This run uses the IHP SG13G2 PDK with a modified .lib file. The gates' delay, capacitance and power values were changed, so the results differ from those of the original IHP SG13G2. The other PDK files (.lef, .gds, wire RC) are unchanged.

<file path="config.mk">
export PLATFORM = ihp-sg13g2
export DESIGN_NAME = aliniere_mantise
export DESIGN_NICKNAME = d
export VERILOG_FILES = /design/src/rtl/aliniere_mantise.sv
export SDC_FILE = /design/constraint.sdc
export NUM_CORES = 1
export LEC_CHECK = 0
export BUFFER_PORTS_ARGS = -buffer_cell sg13g2_buf_4
export CAP_MARGIN = 40
export CORE_UTILIZATION = 31
export DETAILED_ROUTE_END_ITERATION = 10
export LIB_FILES = /design/modified/sg13g2_stdcell_typ_1p20V_25C.lib
export PLACE_DENSITY = 0.6
export SLEW_MARGIN = 10
export SYNTH_ARGS = -nofsm -noshare
export SYNTH_HDL_FRONTEND = slang
export SYNTH_SLANG_ARGS = --single-unit
</file>
<file path="constraint.sdc">
create_clock -name clk -period 3.4 [get_ports clk]
set_clock_uncertainty 0.2 [all_clocks]
set_input_delay 0.34 -clock clk [delete_from_list [all_inputs] [get_ports clk]]
set_output_delay 0.34 -clock clk [all_outputs]
set_load 0.02 [all_outputs]
</file>
<file path="src/rtl/aliniere_mantise.sv">
// Mantissa alignment: picks the larger-exponent operand and right-shifts the other 1 bit/cycle with G/R/S.
// Latency cnt+1 cycles (1..27); one op in flight, result held in DONE until out_ready.
module aliniere_mantise #(
   parameter int MAX_SHIFT = 26
) (
   input  logic        clk,
   input  logic        rst,
   input  logic        in_valid,
   output logic        in_ready,
   input  logic [15:0] exponenti,
   input  logic [45:0] fractii,
   output logic        out_valid,
   input  logic        out_ready,
   output logic [7:0]  exponent,
   output logic        sel_b,
   output logic [23:0] mantisa_mare,
   output logic [26:0] mantisa_aliniata
);

   typedef enum logic [1:0] {IDLE, SHIFT, DONE} state_t;

   localparam logic [7:0] MAX_D   = 8'(MAX_SHIFT);
   localparam logic [4:0] MAX_CNT = 5'(MAX_SHIFT);

   state_t      state, state_next;
   logic [4:0]  cnt;
   logic [7:0]  exp_a, exp_b, diff;
   logic [23:0] mant_a, mant_b;
   logic        a_mai_mare;
   logic [4:0]  cnt_in;

   assign exp_a      = exponenti[15:8];
   assign exp_b      = exponenti[7:0];
   assign mant_a     = {|exp_a, fractii[45:23]};
   assign mant_b     = {|exp_b, fractii[22:0]};
   assign a_mai_mare = exp_a > exp_b;
   assign diff       = a_mai_mare ? (exp_a - exp_b) : (exp_b - exp_a);
   assign cnt_in     = (diff >= MAX_D) ? MAX_CNT : diff[4:0];

   always_ff @(posedge clk) begin
      if (rst) state <= IDLE;
      else     state <= state_next;
   end

   always_comb begin
      state_next = state;
      in_ready   = 1'b0;
      out_valid  = 1'b0;
      case (state)
         IDLE: begin
            in_ready = 1'b1;
            if (in_valid) state_next = (cnt_in == 5'd0) ? DONE : SHIFT;
         end
         SHIFT: begin
            if (cnt == 5'd1) state_next = DONE;
         end
         DONE: begin
            out_valid = 1'b1;
            if (out_ready) state_next = IDLE;
         end
         default: state_next = IDLE;
      endcase
   end

   // Datapath: loads on accept, shifts in SHIFT, otherwise holds (including after handoff).
   always_ff @(posedge clk) begin
      if (rst) begin
         exponent         <= '0;
         sel_b            <= 1'b0;
         mantisa_mare     <= '0;
         mantisa_aliniata <= '0;
         cnt              <= '0;
      end else begin
         case (state)
            IDLE: begin
               if (in_valid) begin
                  exponent         <= a_mai_mare ? exp_a : exp_b;
                  sel_b            <= ~a_mai_mare;
                  mantisa_mare     <= a_mai_mare ? mant_a : mant_b;
                  mantisa_aliniata <= {(a_mai_mare ? mant_b : mant_a), 3'b000};
                  cnt              <= cnt_in;
               end
            end
            SHIFT: begin
               mantisa_aliniata <= {1'b0, mantisa_aliniata[26:2],
                                    mantisa_aliniata[1] | mantisa_aliniata[0]};
               cnt              <= cnt - 5'd1;
            end
            default: ;
         endcase
      end
   end

endmodule

</file>
<file path="ihp-sg13g2_excerpts/config.mk">
# From ihp-sg13g2/config.mk (excerpt)
# A value set with ?= is a default, which the design's own settings replace.
export DONT_USE_CELLS += \
sg13g2_lgcp_1 \
sg13g2_sighold \
sg13g2_slgcp_1 \
sg13g2_dfrbp_2
export CORE_MARGIN ?= 17.5
export PLACE_DENSITY ?= 0.65
export MIN_ROUTING_LAYER    ?= Metal2
export MAX_ROUTING_LAYER    ?= Metal5
</file>
<file path="ihp-sg13g2_excerpts/tech.lef">
# From ihp-sg13g2/lef/sg13g2_tech.lef (excerpt)
LAYER Metal1
  TYPE ROUTING ;
  DIRECTION HORIZONTAL ;
  PITCH 0.42 ;
  WIDTH 0.16 ;
END Metal1
LAYER Metal2
  TYPE ROUTING ;
  DIRECTION VERTICAL ;
  PITCH 0.48 ;
  WIDTH 0.20 ;
END Metal2
LAYER Metal3
  TYPE ROUTING ;
  DIRECTION HORIZONTAL ;
  PITCH 0.42 ;
  WIDTH 0.20 ;
END Metal3
LAYER Metal4
  TYPE ROUTING ;
  DIRECTION VERTICAL ;
  PITCH 0.48 ;
  WIDTH 0.20 ;
END Metal4
LAYER Metal5
  TYPE ROUTING ;
  DIRECTION HORIZONTAL ;
  PITCH 0.42 ;
  WIDTH 0.20 ;
END Metal5
# From ihp-sg13g2/lef/sg13g2_stdcell.lef (excerpt)
SITE CoreSite
  CLASS CORE ;
  SIZE 0.48 BY 3.78 ;
END CoreSite
</file>
<file path="ihp-sg13g2_excerpts/setRC.tcl">
# From ihp-sg13g2/setRC.tcl (excerpt)
# kohm/um and pF/um, for estimates until the routed wires are extracted.
set_layer_rc -layer Metal2 -resistance 2.53519E-03 -capacitance 1.69121E-04
set_layer_rc -layer Metal3 -resistance 1.54329E-03 -capacitance 1.82832E-04
set_layer_rc -layer Metal4 -resistance 6.31424E-04 -capacitance 1.66454E-04
set_layer_rc -layer Metal5 -resistance 6.84051E-04 -capacitance 8.57431E-05
set_wire_rc -signal -resistance 2.07259E-03 -capacitance 1.73072E-04
set_wire_rc -clock -resistance 2.48603E-03 -capacitance 1.44812E-04
</file>
<file path="ihp-sg13g2_excerpts/modified/cells.lib">
/* modified .lib: these are not the original PDK's values */
/* Excerpt of the modified library that the flow read. Cells: for some kinds of gate, the type with
   the most total area after synthesis (run 1). Some cells of the worst setup path after synthesis
   (run 1) are included. Delay tables are given for some arcs of that path, cut to the rows and
   columns near its slews and loads. Of an arc's conditions, only those that set its delay on the
   path are kept. Further tables are examples, with their first few index points only. Everything
   else is left out. */
/* /design/modified/sg13g2_stdcell_typ_1p20V_25C.lib (modified) */
library (sg13g2_stdcell_typ_1p20V_25C) {
  delay_model : table_lookup;
  capacitive_load_unit (1,pf);
  leakage_power_unit : "1pW";
  time_unit : "1ns";
  voltage_unit : "1V";
  nom_voltage : 1.2;
  power_lut_template (POWER_7x7ds1) {
    variable_1 : input_transition_time;
    variable_2 : total_output_net_capacitance;
  }
  lu_table_template (TIMING_DELAY_7x7ds1) {
    variable_1 : input_net_transition;
    variable_2 : total_output_net_capacitance;
  }
  power_lut_template (passive_POWER_7x1ds1) {
    variable_1 : input_transition_time;
  }
  cell (sg13g2_a21o_1) {
    area : 12.7008;
    pin (X) {
      direction : "output";
      function : "((A1*A2)+B1)";
      timing () {
        related_pin : "B1";
        timing_sense : positive_unate;
        timing_type : combinational;
        when : "(A1 * !A2)";
        cell_rise (TIMING_DELAY_7x7ds1) {
          index_1 ("0.0966, 0.174, 0.3294");
          index_2 ("0.001, 0.0234");
          values ( \
            "0.0773843, 0.137769", \
            "0.096298, 0.15876", \
            "0.122689, 0.189383" \
          );
        }
      }
    }
    pin (A1) {
      direction : "input";
      capacitance : 0.00296216;
    }
    pin (A2) {
      direction : "input";
      capacitance : 0.00306;
    }
    pin (B1) {
      direction : "input";
      capacitance : 0.00286848;
    }
  }
  cell (sg13g2_a21oi_1) {
    area : 9.072;
    cell_leakage_power : 105.319;
    pin (Y) {
      direction : "output";
      function : "!((A1*A2)+B1)";
    }
    pin (A1) {
      direction : "input";
      capacitance : 0.00328517;
    }
    pin (A2) {
      direction : "input";
      capacitance : 0.00332394;
    }
    pin (B1) {
      direction : "input";
      capacitance : 0.00313734;
    }
  }
  cell (sg13g2_and2_1) {
    area : 9.072;
    cell_leakage_power : 112.84;
    pin (X) {
      direction : "output";
      function : "(A*B)";
      timing () {
        related_pin : "A";
        timing_sense : positive_unate;
        timing_type : combinational;
        cell_rise (TIMING_DELAY_7x7ds1) {
          index_1 ("0.174, 0.3294");
          index_2 ("0.001, 0.0234, 0.039");
          values ( \
            "0.0992771, 0.157862, 0.19426", \
            "0.124057, 0.185063, 0.221257" \
          );
        }
      }
    }
    pin (A) {
      direction : "input";
      capacitance : 0.0030765;
    }
    pin (B) {
      direction : "input";
      capacitance : 0.00306871;
    }
  }
  cell (sg13g2_buf_1) {
    area : 7.2576;
    cell_leakage_power : 90.4599;
    pin (X) {
      direction : "output";
      function : "A";
    }
    pin (A) {
      direction : "input";
      capacitance : 0.00289714;
    }
  }
  cell (sg13g2_buf_4) {
    area : 14.5152;
    pin (X) {
      direction : "output";
      function : "A";
      timing () {
        related_pin : "A";
        timing_sense : positive_unate;
        timing_type : combinational;
        cell_fall (TIMING_DELAY_7x7ds1) {
          index_1 ("0.0186, 0.0966, 0.174");
          index_2 ("0.001, 0.0936");
          values ( \
            "0.0818024, 0.165906", \
            "0.130797, 0.216222", \
            "0.163128, 0.251286" \
          );
        }
      }
    }
    pin (A) {
      direction : "input";
      capacitance : 0.00473875;
    }
  }
  cell (sg13g2_dfrbpq_1) {
    area : 48.9888;
    cell_leakage_power : 561.568;
    pin (Q) {
      direction : "output";
      function : "IQ";
      timing () {
        related_pin : "CLK";
        timing_sense : non_unate;
        timing_type : rising_edge;
        cell_rise (TIMING_DELAY_7x7ds1) {
          index_1 ("0.0186, 0.0966, 0.174");
          index_2 ("0.001, 0.0234");
          values ( \
            "0.178196, 0.252574", \
            "0.221027, 0.29606", \
            "0.250289, 0.325185" \
          );
        }
      }
    }
    pin (CLK) {
      direction : "input";
      capacitance : 0.00296356;
      internal_power () {
        rise_power (passive_POWER_7x1ds1) {
          index_1 ("0.0186, 0.0966");
          values ( \
            "0.00651761, 0.00628969" \
          );
        }
      }
    }
    pin (D) {
      direction : "input";
      capacitance : 0.00151899;
    }
    pin (RESET_B) {
      direction : "input";
      capacitance : 0.00544273;
    }
    ff (IQ,IQN) {
      clear : "RESET_B'";
      clocked_on : "CLK";
      next_state : "D";
    }
  }
  cell (sg13g2_inv_1) {
    area : 5.4432;
    cell_leakage_power : 51.0326;
    pin (Y) {
      direction : "output";
      function : "!(A)";
      timing () {
        related_pin : "A";
        timing_sense : negative_unate;
        timing_type : combinational;
        cell_rise (TIMING_DELAY_7x7ds1) {
          index_1 ("0.0186, 0.0966, 0.174");
          index_2 ("0.001, 0.0234");
          values ( \
            "0.0281736, 0.116309", \
            "0.0545718, 0.174509", \
            "0.0677592, 0.220611" \
          );
        }
      }
    }
    pin (A) {
      direction : "input";
      capacitance : 0.00364166;
    }
  }
  cell (sg13g2_mux2_1) {
    area : 18.144;
    cell_leakage_power : 209.388;
    pin (X) {
      direction : "output";
      function : "(!S*A0)+(S*A1)";
      timing () {
        related_pin : "S";
        timing_sense : positive_unate;
        timing_type : combinational;
        when : "(!A0 * A1)";
        cell_fall (TIMING_DELAY_7x7ds1) {
          index_1 ("0.0186, 0.0966");
          index_2 ("0.001, 0.0234");
          values ( \
            "0.0974079, 0.156693", \
            "0.124848, 0.184338" \
          );
        }
      }
      timing () {
        related_pin : "S";
        timing_sense : negative_unate;
        timing_type : combinational;
        when : "(A0 * !A1)";
        cell_fall (TIMING_DELAY_7x7ds1) {
          index_1 ("0.0186, 0.0966");
          index_2 ("0.001, 0.0234");
          values ( \
            "0.124746, 0.184216", \
            "0.154793, 0.214197" \
          );
        }
      }
      internal_power () {
        related_pin : "S";
        rise_power (POWER_7x7ds1) {
          index_1 ("0.0186, 0.0966, 0.174");
          index_2 ("0.001, 0.0234");
          values ( \
            "0.0087137, 0.00907908", \
            "0.00862601, 0.00897286", \
            "0.00859606, 0.00887494" \
          );
        }
      }
    }
    pin (A0) {
      direction : "input";
      capacitance : 0.00375374;
    }
    pin (A1) {
      direction : "input";
      capacitance : 0.00389422;
    }
    pin (S) {
      direction : "input";
      capacitance : 0.00681792;
    }
  }
  cell (sg13g2_nand2_1) {
    area : 7.2576;
    cell_leakage_power : 94.2449;
    pin (Y) {
      direction : "output";
      function : "!(A*B)";
      timing () {
        related_pin : "A";
        timing_sense : negative_unate;
        timing_type : combinational;
        cell_rise (TIMING_DELAY_7x7ds1) {
          index_1 ("0.0186, 0.0966");
          index_2 ("0.001, 0.0234");
          values ( \
            "0.0168113, 0.0642766", \
            "0.0323421, 0.0958396" \
          );
        }
      }
    }
    pin (A) {
      direction : "input";
      capacitance : 0.00346312;
    }
    pin (B) {
      direction : "input";
      capacitance : 0.00357374;
    }
  }
  cell (sg13g2_nor2_1) {
    area : 7.2576;
    cell_leakage_power : 72.1434;
    pin (Y) {
      direction : "output";
      function : "!(A+B)";
      internal_power () {
        related_pin : "B";
        rise_power (POWER_7x7ds1) {
          index_1 ("0.0186, 0.0966");
          index_2 ("0.001, 0.0234");
          values ( \
            "0.00197527, 0.00234472", \
            "0.0019015, 0.00212074" \
          );
        }
      }
    }
    pin (A) {
      direction : "input";
      capacitance : 0.00428736;
    }
    pin (B) {
      direction : "input";
      capacitance : 0.00411587;
    }
  }
  cell (sg13g2_nor4_1) {
    area : 10.8864;
    pin (Y) {
      direction : "output";
      function : "!(A+B+C+D)";
      timing () {
        related_pin : "B";
        timing_sense : negative_unate;
        timing_type : combinational;
        cell_rise (TIMING_DELAY_7x7ds1) {
          index_1 ("0.0186, 0.0966");
          index_2 ("0.001, 0.0234");
          values ( \
            "0.0921076, 0.313587", \
            "0.112909, 0.335409" \
          );
        }
      }
    }
    pin (A) {
      direction : "input";
      capacitance : 0.00421132;
    }
    pin (B) {
      direction : "input";
      capacitance : 0.00423423;
    }
    pin (C) {
      direction : "input";
      capacitance : 0.00419099;
    }
    pin (D) {
      direction : "input";
      capacitance : 0.00399395;
    }
  }
  cell (sg13g2_o21ai_1) {
    area : 9.072;
    cell_leakage_power : 178.562;
    pin (Y) {
      direction : "output";
      function : "!((A1+A2)*B1)";
      timing () {
        related_pin : "A1";
        timing_sense : negative_unate;
        timing_type : combinational;
        cell_rise (TIMING_DELAY_7x7ds1) {
          index_1 ("0.0186, 0.0966, 0.174");
          index_2 ("0.001, 0.0234");
          values ( \
            "0.051468, 0.172193", \
            "0.0734182, 0.197145", \
            "0.0876907, 0.218499" \
          );
        }
      }
    }
    pin (A1) {
      direction : "input";
      capacitance : 0.00340527;
    }
    pin (A2) {
      direction : "input";
      capacitance : 0.00337401;
    }
    pin (B1) {
      direction : "input";
      capacitance : 0.00324173;
    }
  }
  cell (sg13g2_or3_1) {
    area : 12.7008;
    cell_leakage_power : 148.746;
    pin (X) {
      direction : "output";
      function : "(A+B+C)";
      timing () {
        related_pin : "A";
        timing_sense : positive_unate;
        timing_type : combinational;
        cell_fall (TIMING_DELAY_7x7ds1) {
          index_1 ("0.0186, 0.0966, 0.174");
          index_2 ("0.001, 0.0234, 0.039");
          values ( \
            "0.130306, 0.203751, 0.240866", \
            "0.156774, 0.230371, 0.267836", \
            "0.17525, 0.250007, 0.28751" \
          );
        }
      }
    }
    pin (A) {
      direction : "input";
      capacitance : 0.0035541;
    }
    pin (B) {
      direction : "input";
      capacitance : 0.00346285;
    }
    pin (C) {
      direction : "input";
      capacitance : 0.00329222;
    }
  }
  cell (sg13g2_tiehi) {
    area : 7.2576;
    cell_leakage_power : 52.2595;
    pin (L_HI) {
      direction : "output";
      function : "1";
    }
  }
  cell (sg13g2_xor2_1) {
    area : 14.5152;
    cell_leakage_power : 208.843;
    pin (X) {
      direction : "output";
      function : "(A^B)";
      timing () {
        related_pin : "A";
        timing_sense : positive_unate;
        timing_type : combinational;
        when : "!B";
        cell_fall (TIMING_DELAY_7x7ds1) {
          index_1 ("0.0186, 0.0966");
          index_2 ("0.001, 0.0234");
          values ( \
            "0.0753849, 0.128303", \
            "0.100261, 0.154051" \
          );
        }
      }
    }
    pin (A) {
      direction : "input";
      capacitance : 0.00580272;
    }
    pin (B) {
      direction : "input";
      capacitance : 0.00518697;
    }
  }
}
</file>
# results with the modified .lib
# After elaboration in Yosys (flattened, before gate mapping)
# Cells that the tools add are included.
# W data, S select, Z words.
[op_classes]
n_addsub = 3
order_cmp = 2
eq_ne = 6
mux = 16
n_bitwise = 2
n_reduce_logical = 8
[ops]
columns = ["operator", "count"]
rows = [
  ["$pmux W27 S2", 1],
  ["$mux W24", 2],
  ["$mux W27", 1],
  ["$mux W8", 2],
  ["$reduce_or A8 Y1", 2],
  ["$sub A8 B8 Y8", 2],
  ["$mux W5", 2],
  ["$pmux W5 S2", 1],
  ["$ge A8 B5 Y1 const B", 1],
  ["$gt A8 B8 Y1", 1],
  ["$mux W2", 4],
  ["$ne A2 B2 Y1 const B", 3],
  ["$pmux W2 S3", 1],
  ["$eq A5 B1 Y1 const B", 1],
  ["$logic_not A5 Y1", 1],
  ["$sub A5 B1 Y5 const B", 1],
  ["$reduce_and A2 Y1", 2],
  ["$reduce_and A3 Y1", 1],
  ["$eq A2 B1 Y1 const B", 1],
  ["$eq A2 B2 Y1 const B", 1],
  ["$logic_not A2 Y1", 1],
  ["$mux W1", 2],
  ["$reduce_bool A2 Y1", 1],
  ["$not A1 Y1", 1],
  ["$or A1 B1 Y1", 1],
]
[word_totals]
ff_bits = 67
word_cells = 43

# Logic depth before layout (Yosys ltp)
# Gate-level depths: netlist (run 1).
[depth]
depth_word = 8
depth_mapped = 13
mapped_depth_nobuf = 9

# Worst setup path before layout (run 1)
# Ideal clock, no wire load.
[synth_path]
path_kind = "input port to flip-flop"
start = "in exponenti[5]"
end = "reg cnt[2]"
arrival_ps = 1742
path_slack_ps = 1317
cell_stages = 11
n_path_buf = 3
path_cell_list = "buf_4 -> xor2_1 -> nor4_1 -> and2_1 -> buf_1 -> a21o_1 -> buf_4 -> mux2_1 -> mux2_1 -> or3_1 -> o21ai_1"
[synth_via]
elab_chain_len = 6
[synth_rtl]
columns = ["item", "line_no", "text"]
rows = [
  ["from (decl)", "10", "input logic [15:0] exponenti,"],
  ["$sub A8 B8 Y8 / $gt A8 B8 Y1 (equally long branches)", "37, 36", ""],
  ["$mux W8 *", "37", "assign diff = a_mai_mare ? (exp_a - exp_b) : (exp_b - exp_a);"],
  ["$ge A8 B5 Y1", "38", "assign cnt_in = (diff >= MAX_D) ? MAX_CNT : diff[4:0];"],
  ["$mux W5 *", "38", ""],
  ["$mux W5 *", "76", "if (in_valid) begin"],
  ["$pmux W5 S2 *", "74", "case (state)"],
  ["to (signal assigned)", "81", "cnt <= cnt_in;"],
  ["to (signal assigned)", "87", "cnt <= cnt - 5'd1;"],
  ["to (decl)", "26", "logic [4:0] cnt;"],
]
# Every way passes the cells marked *; elsewhere a longest branch is shown, timed or not. The select of a mux whose other input is x is not followed.
# A chain may end at the register's enable or synchronous reset.

# Worst setup path after layout (run 1)
[layout_path]
start = "in exponenti[6]"
end = "reg mantisa_mare[8]"
[layout_via]
elab_chain_len = 2
[layout_rtl]
columns = ["item", "line_no", "text"]
rows = [
  ["$gt A8 B8 Y1", "36", "assign a_mai_mare = exp_a > exp_b;"],
  ["$mux W24", "79", "mantisa_mare <= a_mai_mare ? mant_a : mant_b;"],
  ["to (signal assigned)", "79", ""],
  ["to (decl)", "16", "output logic [23:0] mantisa_mare,"],
]
# Every way passes these cells.

# The excerpt's cells in the synthesized netlist (run 1)
[synth_cells_by_type]
columns = ["lib_cell", "count", "area_um2"]
rows = [
  ["dfrbpq_1", 67, 3282.2],
  ["mux2_1", 49, 889.1],
  ["nor2_1", 82, 595.1],
  ["a21oi_1", 44, 399.2],
  ["nand2_1", 43, 312.1],
  ["o21ai_1", 24, 217.7],
  ["buf_1", 27, 196.0],
  ["buf_4", 10, 145.2],
  ["xor2_1", 9, 130.6],
  ["inv_1", 15, 81.6],
  ["a21o_1", 6, 76.2],
  ["nor4_1", 6, 65.3],
  ["and2_1", 7, 63.5],
  ["or3_1", 5, 63.5],
  ["tiehi", 1, 7.3],
  ["other types (17)", 141, 1555.5],
  ["all cells", 536, 8080.1],
]

# Worst setup path after synthesis (run 1), arc by arc
# Ideal clock, no wire load.
[synth_launch]
path_kind = "input port to flip-flop"
input_arrival_ns = 0.3400
[synth_path_arcs]
columns = ["lib_cell", "arc", "edge_in_out", "in_slew_ns", "load_pF", "arc_delay_ns"]
rows = [
  ["buf_4", "A -> X", "fall -> fall", 0.0000, 0.0344, 0.1003],
  ["xor2_1", "A -> X", "fall -> fall", 0.0526, 0.0086, 0.1042],
  ["nor4_1", "B -> Y", "fall -> rise", 0.0630, 0.0105, 0.1979],
  ["and2_1", "A -> X", "rise -> rise", 0.1974, 0.0029, 0.1081],
  ["buf_1", "A -> X", "rise -> rise", 0.0271, 0.0209, 0.1462],
  ["a21o_1", "B1 -> X", "rise -> rise", 0.1227, 0.0049, 0.0945],
  ["buf_4", "A -> X", "rise -> rise", 0.0347, 0.0318, 0.1372],
  ["mux2_1", "S -> X", "rise -> fall", 0.0641, 0.0068, 0.1575],
  ["mux2_1", "S -> X", "fall -> fall", 0.0418, 0.0118, 0.1341],
  ["or3_1", "A -> X", "fall -> fall", 0.0540, 0.0066, 0.1608],
  ["o21ai_1", "A1 -> Y", "fall -> rise", 0.0445, 0.0015, 0.0615],
]
[synth_path_end]
arrival_ns = 1.7424
required_time_ns = 3.0595
path_slack_ns = 1.3171

# results with the modified .lib
==> impl_metrics.env, run 1 <==
export IMPL_p_int_uw=1940
export IMPL_path_cells="dlygate4sd3_1 > buf_4 > xor2_1 > nor4_1 > nand3b_1 > a21oi_1 > buf_8 > buf_2 > mux2_1 > dlygate4sd3_1 > nor2_1 > nor3_1"
export IMPL_hp_start="fractii[31]"
export IMPL_rows=42
export IMPL_cts_clk_slew_worst_paths_ns=0.04
export IMPL_ys_warn_count=1
export IMPL_drc=0
export IMPL_tns_ns=0
export IMPL_crit_type="input port to register"
export IMPL_ys_seq_area_frac=0.406
export IMPL_coreArea_sq_um=25500
export IMPL_ant_nets=0
export IMPL_wl_metal4_um=537
export IMPL_tightest_slew_ns=0.416
export IMPL_grt_pass1_vias=4800
export IMPL_gr_total_overflow=0
export IMPL_ys_ff_latch=67
export IMPL_grt_pass1_wl_um=32000
export IMPL_cpLargestDelayFamily="buffers and inverters"
export IMPL_dp_hpwl_um=16400
export IMPL_power_total_uw=2700
export IMPL_avgRoutedWirePerCell_um=24.8
export IMPL_syn_to_final_growth_pct=53.3
export IMPL_avgSynthCellArea_sq_um=15.1
export IMPL_cp_max_fo=8
export IMPL_grt_max_degree=17
export IMPL_r2r_worst_path_cells=8
export IMPL_fin_crit_sh=0.918
export IMPL_worst_setup_path_end_kind="register"
export IMPL_fp_dieArea_sq_um=38600
export IMPL_num_vias=4595
export IMPL_io_buffers=127
export IMPL_seqPwrFrac=0.280
export IMPL_cts_root_buf="buf_8"
export IMPL_fin_hold_ws_ns=0.0203
export IMPL_antenna_cells=0
export IMPL_drt_metal2_wl_um=11400
export IMPL_fmax_ghz=0.320
export IMPL_dr_wl_metal3_um=8800
export IMPL_worst_setup_path_start_kind="input port"
export IMPL_viasPerCell=5.48
export IMPL_start_util=0.317
export IMPL_critPathMaxStageDelay_ns=0.50
export IMPL_violations="max-fanout violations"
export IMPL_cts_sinks=67
export IMPL_reg2reg_slack_ns=1.06
export IMPL_power_density_nw_per_um2=218
export IMPL_gp_congestion=0.522
export IMPL_synth_area_sq_um=8080
export IMPL_yosys_area_top_type="dfrbpq_1"
export IMPL_power_share_combinational=0.270
export IMPL_pwr_share_clk=0.450
export IMPL_hp_class="input port to register"
export IMPL_setup_viol=0
export IMPL_grt_use_total=0.0723
export IMPL_power_leakage_uw=0.829
export IMPL_hold_end="mantisa_aliniata[11]"
export IMPL_slowest_stage="dlygate4sd3_1"
export IMPL_clk_latency_ns=0.45
export IMPL_synthFlopType="dfrbpq_1"
export IMPL_drive_gt1_frac=0.195
export IMPL_synthCells=536
export IMPL_maxCapViolCount=0
export IMPL_drt_iter0_drc=315
export IMPL_path_common_cell="dlygate4sd3_1"
export IMPL_worstPathArrival_ns=3.23
export IMPL_die_w_um=196
export IMPL_yosysMostFrequentCell="nor2_1"
export IMPL_nWellTaps=0
export IMPL_n_fill_cell=1504
export IMPL_hold_violations=0
export IMPL_dr_pass1_iters=4
export IMPL_wirelength_um=20800
export IMPL_utilization=0.485
export IMPL_synthDistinctLibCells=32
export IMPL_drv_fanout=1
export IMPL_swShare=0.281
export IMPL_synth_common_cells="82 x nor2_1, 67 x dfrbpq_1, 49 x mux2_1"
export IMPL_die_h_um=196
export IMPL_status="finished, violations left"
export IMPL_ir_drop_v=0.00728
export IMPL_ios=128
export IMPL_critPathRequiredTime_ns=3.51
export IMPL_whs_path_depth=4
export IMPL_htreeDepth=4
export IMPL_antenna_found_initial=0
export IMPL_min_period_ns=3.12
export IMPL_cts_buffer_depth=2
export IMPL_synth_top_cell_area_share=0.406
export IMPL_cp_startpoint="exponenti[6]"
export IMPL_reg2reg_from="state[0]"
export IMPL_cts_post_setup_buffers_inserted=0
export IMPL_tritoncts="done"
export IMPL_slew_viol_final=0
export IMPL_critPathBufInv=5
export IMPL_rsz0062_at_grt="no"
export IMPL_cts_buffers=17
export IMPL_r2r_end="mantisa_mare[11]"
export IMPL_synth_top_cells_by_area="dfrbpq_1 41%, mux2_1 11%, nor2_1 7.4%"
export IMPL_switchingPower_uw=758
export IMPL_fin_nets=893
export IMPL_maxSlewHeadroom=0.834
## worst register-to-register path, stage delays in order (launching register included)
cell,delay (ns)
dfrbpq_1,0.25
nor2_1,0.18
nand2_1,0.20
buf_1,0.23
buf_1,0.23
buf_1,0.29
nor2_1,0.10
nor3_1,0.04
dlygate4sd3_1,0.49
## worst max path at each step
stage	endpoint	slack (ns)	depth (start not counted)
2_1_floorplan	cnt[2]	1.32	11
3_3_place_gp	mantisa_mare[9]	0.80	11
3_5_place_dp	mantisa_mare[8]	0.73	11
4_1_cts	mantisa_mare[8]	0.34	12
5_1_grt	mantisa_mare[8]	0.14	12
6_report	mantisa_mare[8]	0.28	12
## state kept, by name (all words and copies together) (netlist names)
name and cells:
exponent 8, sel_b 1, cnt 5, mantisa_mare 24, mantisa_aliniata 27, state 2
## cell usage in the layout (no fill, tap or decap)
cell type,n
nor3_1,43
dlygate4sd3_1,76
o21ai_1,24
dfrbpq_1,67
and2_1,7
nand2b_1,11
or2_1,5
inv_1,15
buf_8,3
tiehi,67
xor2_1,9
nand2_1,43
a21oi_1,44
a221oi_1,13
inv_2,1
nor2b_1,9
mux2_1,49
nor2_1,82
buf_2,14
nand4_1,1
buf_1,46
or3_1,5
a21o_1,6
nand3_1,3
and3_1,1
nor4_1,6
buf_4,127
nand3b_1,3
buf_16,16
nor3_2,1
or4_1,2
xnor2_1,4
a22oi_1,34
nor2b_2,1
## what timing repair did
action | CTS | global route
hold buffers | 76 | 0
hold endpoints to repair | 52 | 0
resized for setup | 0 | 0
## cell type report
| type | count | area (sq um) | share of cell area |
|---|---|---|---|
| repair buffers | 252 | 3470 | 0.280 |
| tie cells | 67 | 486 | 0.0392 |
| multi-input cells | 406 | 4190 | 0.338 |
| flip-flops and latches | 67 | 3280 | 0.265 |
| clock buffers | 30 | 867 | 0.0700 |
| inverters | 16 | 88.9 | 0.00717 |
## cells by family (layout without fill, tap and decap cells)
group                     Yosys count  count (layout)  synth area share
AOI/OAI and AO/OA                 121             121             0.155
xor gates and xnor gates           13              13            0.0234
buffers and inverters              62             298            0.0741
DFF                                67              67             0.406
muxes                              49              49             0.110
other                               1              67          0.000898
and+or+nand+nor                   223             223             0.231
## per-stage QoR
step,area [sq um],std cells,setup WS [ns]
4_1_cts,12400,838,0.337
3_3_place_gp,10300,732,0.798
3_5_place_dp,10300,732,0.727
6_report,12400,838,0.280
5_1_grt,12400,838,0.144
2_1_floorplan,8560,602,1.32
## power groups by stage
| stage | Sequential, uW | Clock [uW] | Combinational [uW] |
|---|---|---|---|
| floorplan | 793 | 0 | 360 |
| global placement | 764 | 0 | 640 |
| detailed placement | 766 | 0 | 644 |
| CTS | 759 | 1240 | 731 |
| global route | 765 | 1270 | 792 |
| finish | 758 | 1220 | 730 |
## routing by layer
metal / GRT usage / part of all wire
Metal5: 0 / 0
Metal4: 0.00207 / 0.026
Metal2: 0.187 / 0.55
Metal3: 0.109 / 0.42
Note: power is estimated with default switching activity, not from simulation.
==> run 2: changes to the inputs <==
--- a/config.mk
+++ b/config.mk
@@ -7,6 +7,7 @@
 export LEC_CHECK = 0
 export BUFFER_PORTS_ARGS = -buffer_cell sg13g2_buf_4
 export CAP_MARGIN = 40
+export CORE_ASPECT_RATIO = 0.75
 export CORE_UTILIZATION = 31
 export DETAILED_ROUTE_END_ITERATION = 10
 export LIB_FILES = /design/modified/sg13g2_stdcell_typ_1p20V_25C.lib
==> constraint.sdc (replaced) <==
create_clock -name clk -period 3.28 [get_ports clk]
set_clock_uncertainty 0.2 [all_clocks]
set_input_delay 0.328 -clock clk [delete_from_list [all_inputs] [get_ports clk]]
set_output_delay 0.328 -clock clk [all_outputs]
set_load 0.02 [all_outputs]
# results with the modified .lib
==> run 2 against run 1 <==
  * The flow still finishes with violations (max-fanout violations)
  * Core utilization increased by 0.44 points
  * Global-route usage rose by 0.60 points
  * Die area grew 0.30%
  * Setup slack worse by 0.047 ns
  * Largest power group unchanged
  * Hold slack better by 0.012 ns
  * Critical path type unchanged
  * Combinational power rose by 4.5%
  * Sequential share of layout area about the same
  * Final cell count stayed put
  * Routed wire length grew 7.9%
==> impl_metrics.env, run 2 (synthesized netlist as in run 1, its figures left out) <==
export IMPL_dpl_instance_area_sq_um=10200
export IMPL_ir_drop_v=0.00314
export IMPL_start_util=0.320
export IMPL_finalInstanceArea_sq_um=12400
export IMPL_switchingPower_uw=803
export IMPL_pwr_share_clk=0.448
export IMPL_maxCapViolCount=0
export IMPL_drive_gt1_frac=0.195
export IMPL_largest_reg_flops=27
export IMPL_reg2reg_slack_ns=1.04
export IMPL_drt_iter0_drc=301
export IMPL_wirelength_um=22400
export IMPL_cts_sinks=67
export IMPL_top_regs="mantisa_aliniata (27), mantisa_mare (24), exponent (8)"
export IMPL_tightest_slew_ns=0.409
export IMPL_fin_nets=893
export IMPL_fin_crit_sh=0.929
export IMPL_reg2reg_from="state[0]"
export IMPL_grt_pass1_vias=5075
export IMPL_maxSlewHeadroom=0.837
export IMPL_hp_start="exponenti[1]"
export IMPL_tritoncts="done"
export IMPL_htreeDepth=4
export IMPL_crit_type="input port to register"
export IMPL_dp_hpwl_um=17600
export IMPL_seqPwrFrac=0.281
export IMPL_cts_clk_slew_worst_paths_ns=0.04
export IMPL_gp_congestion=0.523
export IMPL_final_common_cell="buf_4"
export IMPL_endpoint="mantisa_mare[20]"
export IMPL_worstPathArrival_ns=3.16
export IMPL_min_period_ns=3.05
export IMPL_critPathRequiredTime_ns=3.39
export IMPL_utilization=0.490
export IMPL_worst_setup_path_end_kind="register"
export IMPL_avgRoutedWirePerCell_um=26.7
export IMPL_drv_fanout=1
export IMPL_io_buffers=127
export IMPL_status="finished, violations left"
export IMPL_antenna_found_initial=0
export IMPL_clk_latency_ns=0.45
export IMPL_r2r_end="exponent[4]"
export IMPL_grt_max_degree=17
export IMPL_cts_resized=0
export IMPL_hold_violations=0
export IMPL_grt_use_total=0.0783
export IMPL_ios=128
export IMPL_die_w_um=221
export IMPL_num_vias=4785
export IMPL_cp_max_fo=8
export IMPL_fmax_ghz=0.328
export IMPL_cts_root_buf="buf_8"
export IMPL_gr_total_overflow=0
export IMPL_grt_pass1_wl_um=34900
export IMPL_power_density_nw_per_um2=227
export IMPL_setup_viol=0
export IMPL_ant_nets=0
export IMPL_slew_viol_final=0
export IMPL_worst_setup_path_start_kind="input port"
export IMPL_dr_pass1_iters=4
export IMPL_cts_buffer_depth=2
export IMPL_viasPerCell=5.71
export IMPL_hp_class="input port to register"
export IMPL_coreArea_sq_um=25300
export IMPL_cts_buffers=17
export IMPL_violations="max-fanout violations"
export IMPL_syn_to_final_growth_pct=53.2
export IMPL_p_int_uw=2010
export IMPL_cp_startpoint="exponenti[12]"
export IMPL_r2r_worst_path_cells=7
export IMPL_die_h_um=175
export IMPL_swShare=0.285
export IMPL_power_share_combinational=0.271
export IMPL_antenna_cells=0
export IMPL_rows=36
export IMPL_layout_common_cells="127 x buf_4, 82 x nor2_1, 78 x dlygate4sd3_1"
export IMPL_nWellTaps=0
export IMPL_rsz0062_at_grt="no"
export IMPL_tns_ns=0
export IMPL_drc=0
export IMPL_top_register="mantisa_aliniata"
export IMPL_fp_dieArea_sq_um=38700
export IMPL_power_leakage_uw=0.823
run 2: cell types whose count changed in the layout (fill, tap and decap cells not counted), sizes merged:
cell / before / now
buf: 206 / 204
dlygate4sd3: 76 / 78
run 2: worst min path at each step:
| stage | end | slack, ns | cells past startpoint |
|---|---|---|---|
| after detailed placement | mantisa_aliniata[0] | 0.12 | 2 |
| after global routing | exponent[1] | 0.007 | 5 |
| after global placement | mantisa_aliniata[0] | 0.11 | 2 |
| final | exponent[1] | 0.03 | 5 |
| after CTS | mantisa_mare[13] | 0.009 | 4 |
| after floorplan | cnt[4] | 0.13 | 2 |
run 2: power by group through the flow:
stage	Clock (uW)	Combinational, uW	Sequential [uW]
detailed placement	0	670	798
finish	1260	763	790
global placement	0	666	796
floorplan	0	373	822
CTS	1280	760	790
global route	1320	830	799
run 2: cell type report:
type | count | area, sq um
clock buffer | 30 | 867
fill | 1448 | 12900
inverter | 16 | 88.9
multi-input combinational | 406 | 4190
sequential | 67 | 3280
tie | 67 | 486
timing repair buffer | 252 | 3460
run 2: per-stage QoR:
| stage | power [uW] | cells | worst slack, ns | hold slack [ns] |
|---|---|---|---|---|
| 6_report | 2810 | 838 | 0.233 | 0.0319 |
| 5_1_grt | 2950 | 838 | 0.0750 | 0.00747 |
| 4_1_cts | 2830 | 838 | 0.269 | 0.00857 |
| 3_5_place_dp | 1470 | 730 | 0.655 | 0.120 |
| 3_3_place_gp | 1460 | 730 | 0.732 | 0.112 |
| 2_1_floorplan | 1200 | 602 | 1.21 | 0.133 |
run 2: per-layer routing:
layer	track usage	vias to the layer above	routed length, um
Metal1	-	2466	-
Metal2	0.195	2248	12000
Metal3	0.125	71	10000
Metal4	0	0	391
Metal5	0	-	0
run 2: timing repair:
item                                   in CTS  in global routing
hold buffers                               78                  0
setup buffers                               0                  0
endpoints found under the hold margin      53                  0
run 2: worst max-delay path, stage by stage:
cell,delay (ns)
dlygate4sd3_1,0.46
buf_4,0.16
nand3b_1,0.11
a221oi_1,0.31
nor2_1,0.18
a21oi_1,0.34
buf_1,0.44
mux2_1,0.22
dlygate4sd3_1,0.51
nor2_1,0.07
nor3_1,0.04
==> run 3: changes to the inputs <==
--- a/config.mk
+++ b/config.mk
@@ -10,6 +10,7 @@
 export CORE_ASPECT_RATIO = 0.75
 export CORE_UTILIZATION = 31
 export DETAILED_ROUTE_END_ITERATION = 10
+export HOLD_SLACK_MARGIN = 0.12
 export LIB_FILES = /design/modified/sg13g2_stdcell_typ_1p20V_25C.lib
 export PLACE_DENSITY = 0.6
 export SLEW_MARGIN = 10
# results with the modified .lib
==> run 3 against run 2 <==
  * The run still ends with max-fanout violations unresolved
  * Fmax decreased by 2.5%
  * Die area unchanged
  * Highest routed layer is now Metal5
  * Via count is 2.5% higher
  * Core utilization rose by 1.2 points
  * Largest cell class unchanged
  * Setup slack worse by 0.079 ns
  * Clock power about the same
  * Hold slack better by 0.11 ns
  * Non-clock buffer count grew 17
  * First-iteration DRC count shrank 10%
  * Largest power group unchanged
==> impl_metrics.env, run 3 (synthesized netlist as in run 1, its figures left out) <==
export IMPL_r2r_end="mantisa_mare[13]"
export IMPL_hp_start="mantisa_aliniata[0]"
export IMPL_drv_fanout=1
export IMPL_cts_sinks=67
export IMPL_drt_iter0_drc=271
export IMPL_tritoncts="done"
export IMPL_num_vias=4905
export IMPL_antenna_cells=0
export IMPL_cpLargestDelayFamily="buffers and inverters"
export IMPL_dp_hpwl_um=17600
export IMPL_worstPathArrival_ns=3.24
export IMPL_clk_latency_ns=0.45
export IMPL_hold_violations=0
export IMPL_fin_crit_sh=0.953
export IMPL_start_util=0.320
export IMPL_fin_nets=910
export IMPL_viasPerCell=5.74
export IMPL_crit_type="input port to register"
export IMPL_violations="max-fanout violations"
export IMPL_ios=128
export IMPL_hold_end="mantisa_aliniata[0]"
export IMPL_final_common_cell="buf_4"
export IMPL_power_leakage_uw=0.813
export IMPL_tns_ns=0
export IMPL_grt_pass1_vias=5177
export IMPL_maxCapViolCount=0
export IMPL_whs_path_depth=2
export IMPL_grt_pass1_wl_um=35500
export IMPL_fmax_ghz=0.320
export IMPL_top_register="mantisa_aliniata"
export IMPL_cts_clk_slew_worst_paths_ns=0.04
export IMPL_critPathRequiredTime_ns=3.40
export IMPL_maxSlewHeadroom=0.837
export IMPL_power_density_nw_per_um2=224
export IMPL_hp_class="register to register"
export IMPL_cts_post_setup_buffers_inserted=0
export IMPL_cts_buffer_depth=2
export IMPL_grt_max_degree=17
export IMPL_setup_viol=0
export IMPL_critPathMaxStageDelay_ns=0.52
export IMPL_dp_cells=730
export IMPL_gp_congestion=0.523
export IMPL_n_fill_cell=1424
export IMPL_io_buffers=127
export IMPL_status="finished, violations left"
export IMPL_gr_total_overflow=0
export IMPL_syn_to_final_growth_pct=56.8
export IMPL_path_cells="dlygate4sd3_1 > buf_4 > nor2b_2 > o21ai_1 > a221oi_1 > nand3b_1 > a21o_1 > buf_4 > buf_2 > mux2_1 > dlygate4sd3_1 > nand2_1 > a21oi_1"
export IMPL_slowest_stage="dlygate4sd3_1"
export IMPL_coreArea_sq_um=25300
export IMPL_worst_setup_path_start_kind="input port"
export IMPL_wirelength_um=22800
export IMPL_dr_pass1_iters=4
export IMPL_htreeDepth=4
export IMPL_drc=0
export IMPL_die_w_um=221
export IMPL_worst_setup_path_end_kind="register"
export IMPL_ant_nets=0
export IMPL_fp_dieArea_sq_um=38700
export IMPL_r2r_worst_path_cells=7
export IMPL_critPathBufInv=5
export IMPL_antenna_found_initial=0
export IMPL_cp_depth=13
export IMPL_rows=36
export IMPL_cts_root_buf="buf_8"
export IMPL_tightest_slew_ns=0.409
export IMPL_top_regs="mantisa_aliniata (27), mantisa_mare (24), exponent (8)"
export IMPL_largest_reg_flops=27
export IMPL_drive_gt1_frac=0.194
export IMPL_rsz0062_at_grt="no"
export IMPL_avgRoutedWirePerCell_um=26.7
export IMPL_reg2reg_from="state[0]"
export IMPL_reg2reg_slack_ns=1.04
export IMPL_nWellTaps=0
export IMPL_finalNonFillerCells=855
export IMPL_die_h_um=175
export IMPL_cp_max_fo=8
export IMPL_slew_viol_final=0
export IMPL_ir_drop_v=0.00313
export IMPL_min_period_ns=3.13
export IMPL_layout_common_cells="128 x buf_4, 95 x dlygate4sd3_1, 82 x nor2_1"
export IMPL_cts_buffers=17
export IMPL_grt_use_total=0.0796
[run 3: layer usage]
layer   GRT usage  routed length [um]  share of wire  vias up
Metal3      0.125               10100           0.44      105
Metal5          0                   8        0.00035        -
Metal2      0.199               12100           0.53     2301
Metal1          -                   -              -     2497
Metal4   0.000786                 599          0.026        2
[run 3: final cells by class]
type | count | area [sq um] | area share
clock buffer | 30 | 867 | 0.0684
inverter | 16 | 88.9 | 0.00702
multi-input combinational | 406 | 4200 | 0.331
sequential | 67 | 3280 | 0.259
tie | 67 | 486 | 0.0384
timing repair buffer | 269 | 3750 | 0.296
[run 3: how the worst max path moves through the flow]
stage	start	to
after global routing	exponenti[4]	mantisa_aliniata[13]
after CTS	exponenti[4]	mantisa_mare[18]
after floorplan	exponenti[5]	cnt[2]
final	exponenti[0]	mantisa_aliniata[13]
after detailed placement	exponenti[4]	mantisa_mare[7]
after global placement	exponenti[4]	mantisa_aliniata[15]
[run 3: timing repair]
item / in CTS / in global routing
endpoints found under the setup margin: 0 / 14
gates resized for setup: 0 / 4
hold endpoints to repair: 61 / 0
hold buffers: 95 / 0
[run 3: metrics by stage]
stage / total power, uW / setup slack (ns) / utilization / cell area, sq um / hold WS (ns)
2_1_floorplan: 1200 / 1.21 / - / 8560 / 0.133
3_3_place_gp: 1460 / 0.732 / 0.405 / 10200 / 0.112
3_5_place_dp: 1470 / 0.655 / 0.405 / 10200 / 0.120
4_1_cts: 2850 / 0.116 / 0.501 / 12700 / 0.134
5_1_grt: 2980 / 0.0227 / 0.501 / 12700 / 0.149
6_report: 2840 / 0.154 / 0.501 / 12700 / 0.138
[run 3: report_power, final]
part	internal, uW	switching (uW)
clock network	913	352
logic	390	398
registers	728	61.0
[run 3: tightest hold or removal path, cell delays in order (launching register included)]
cell and delay, ns:
dfrbpq_1 0.22, a21oi_1 0.05, nor3_1 0.03
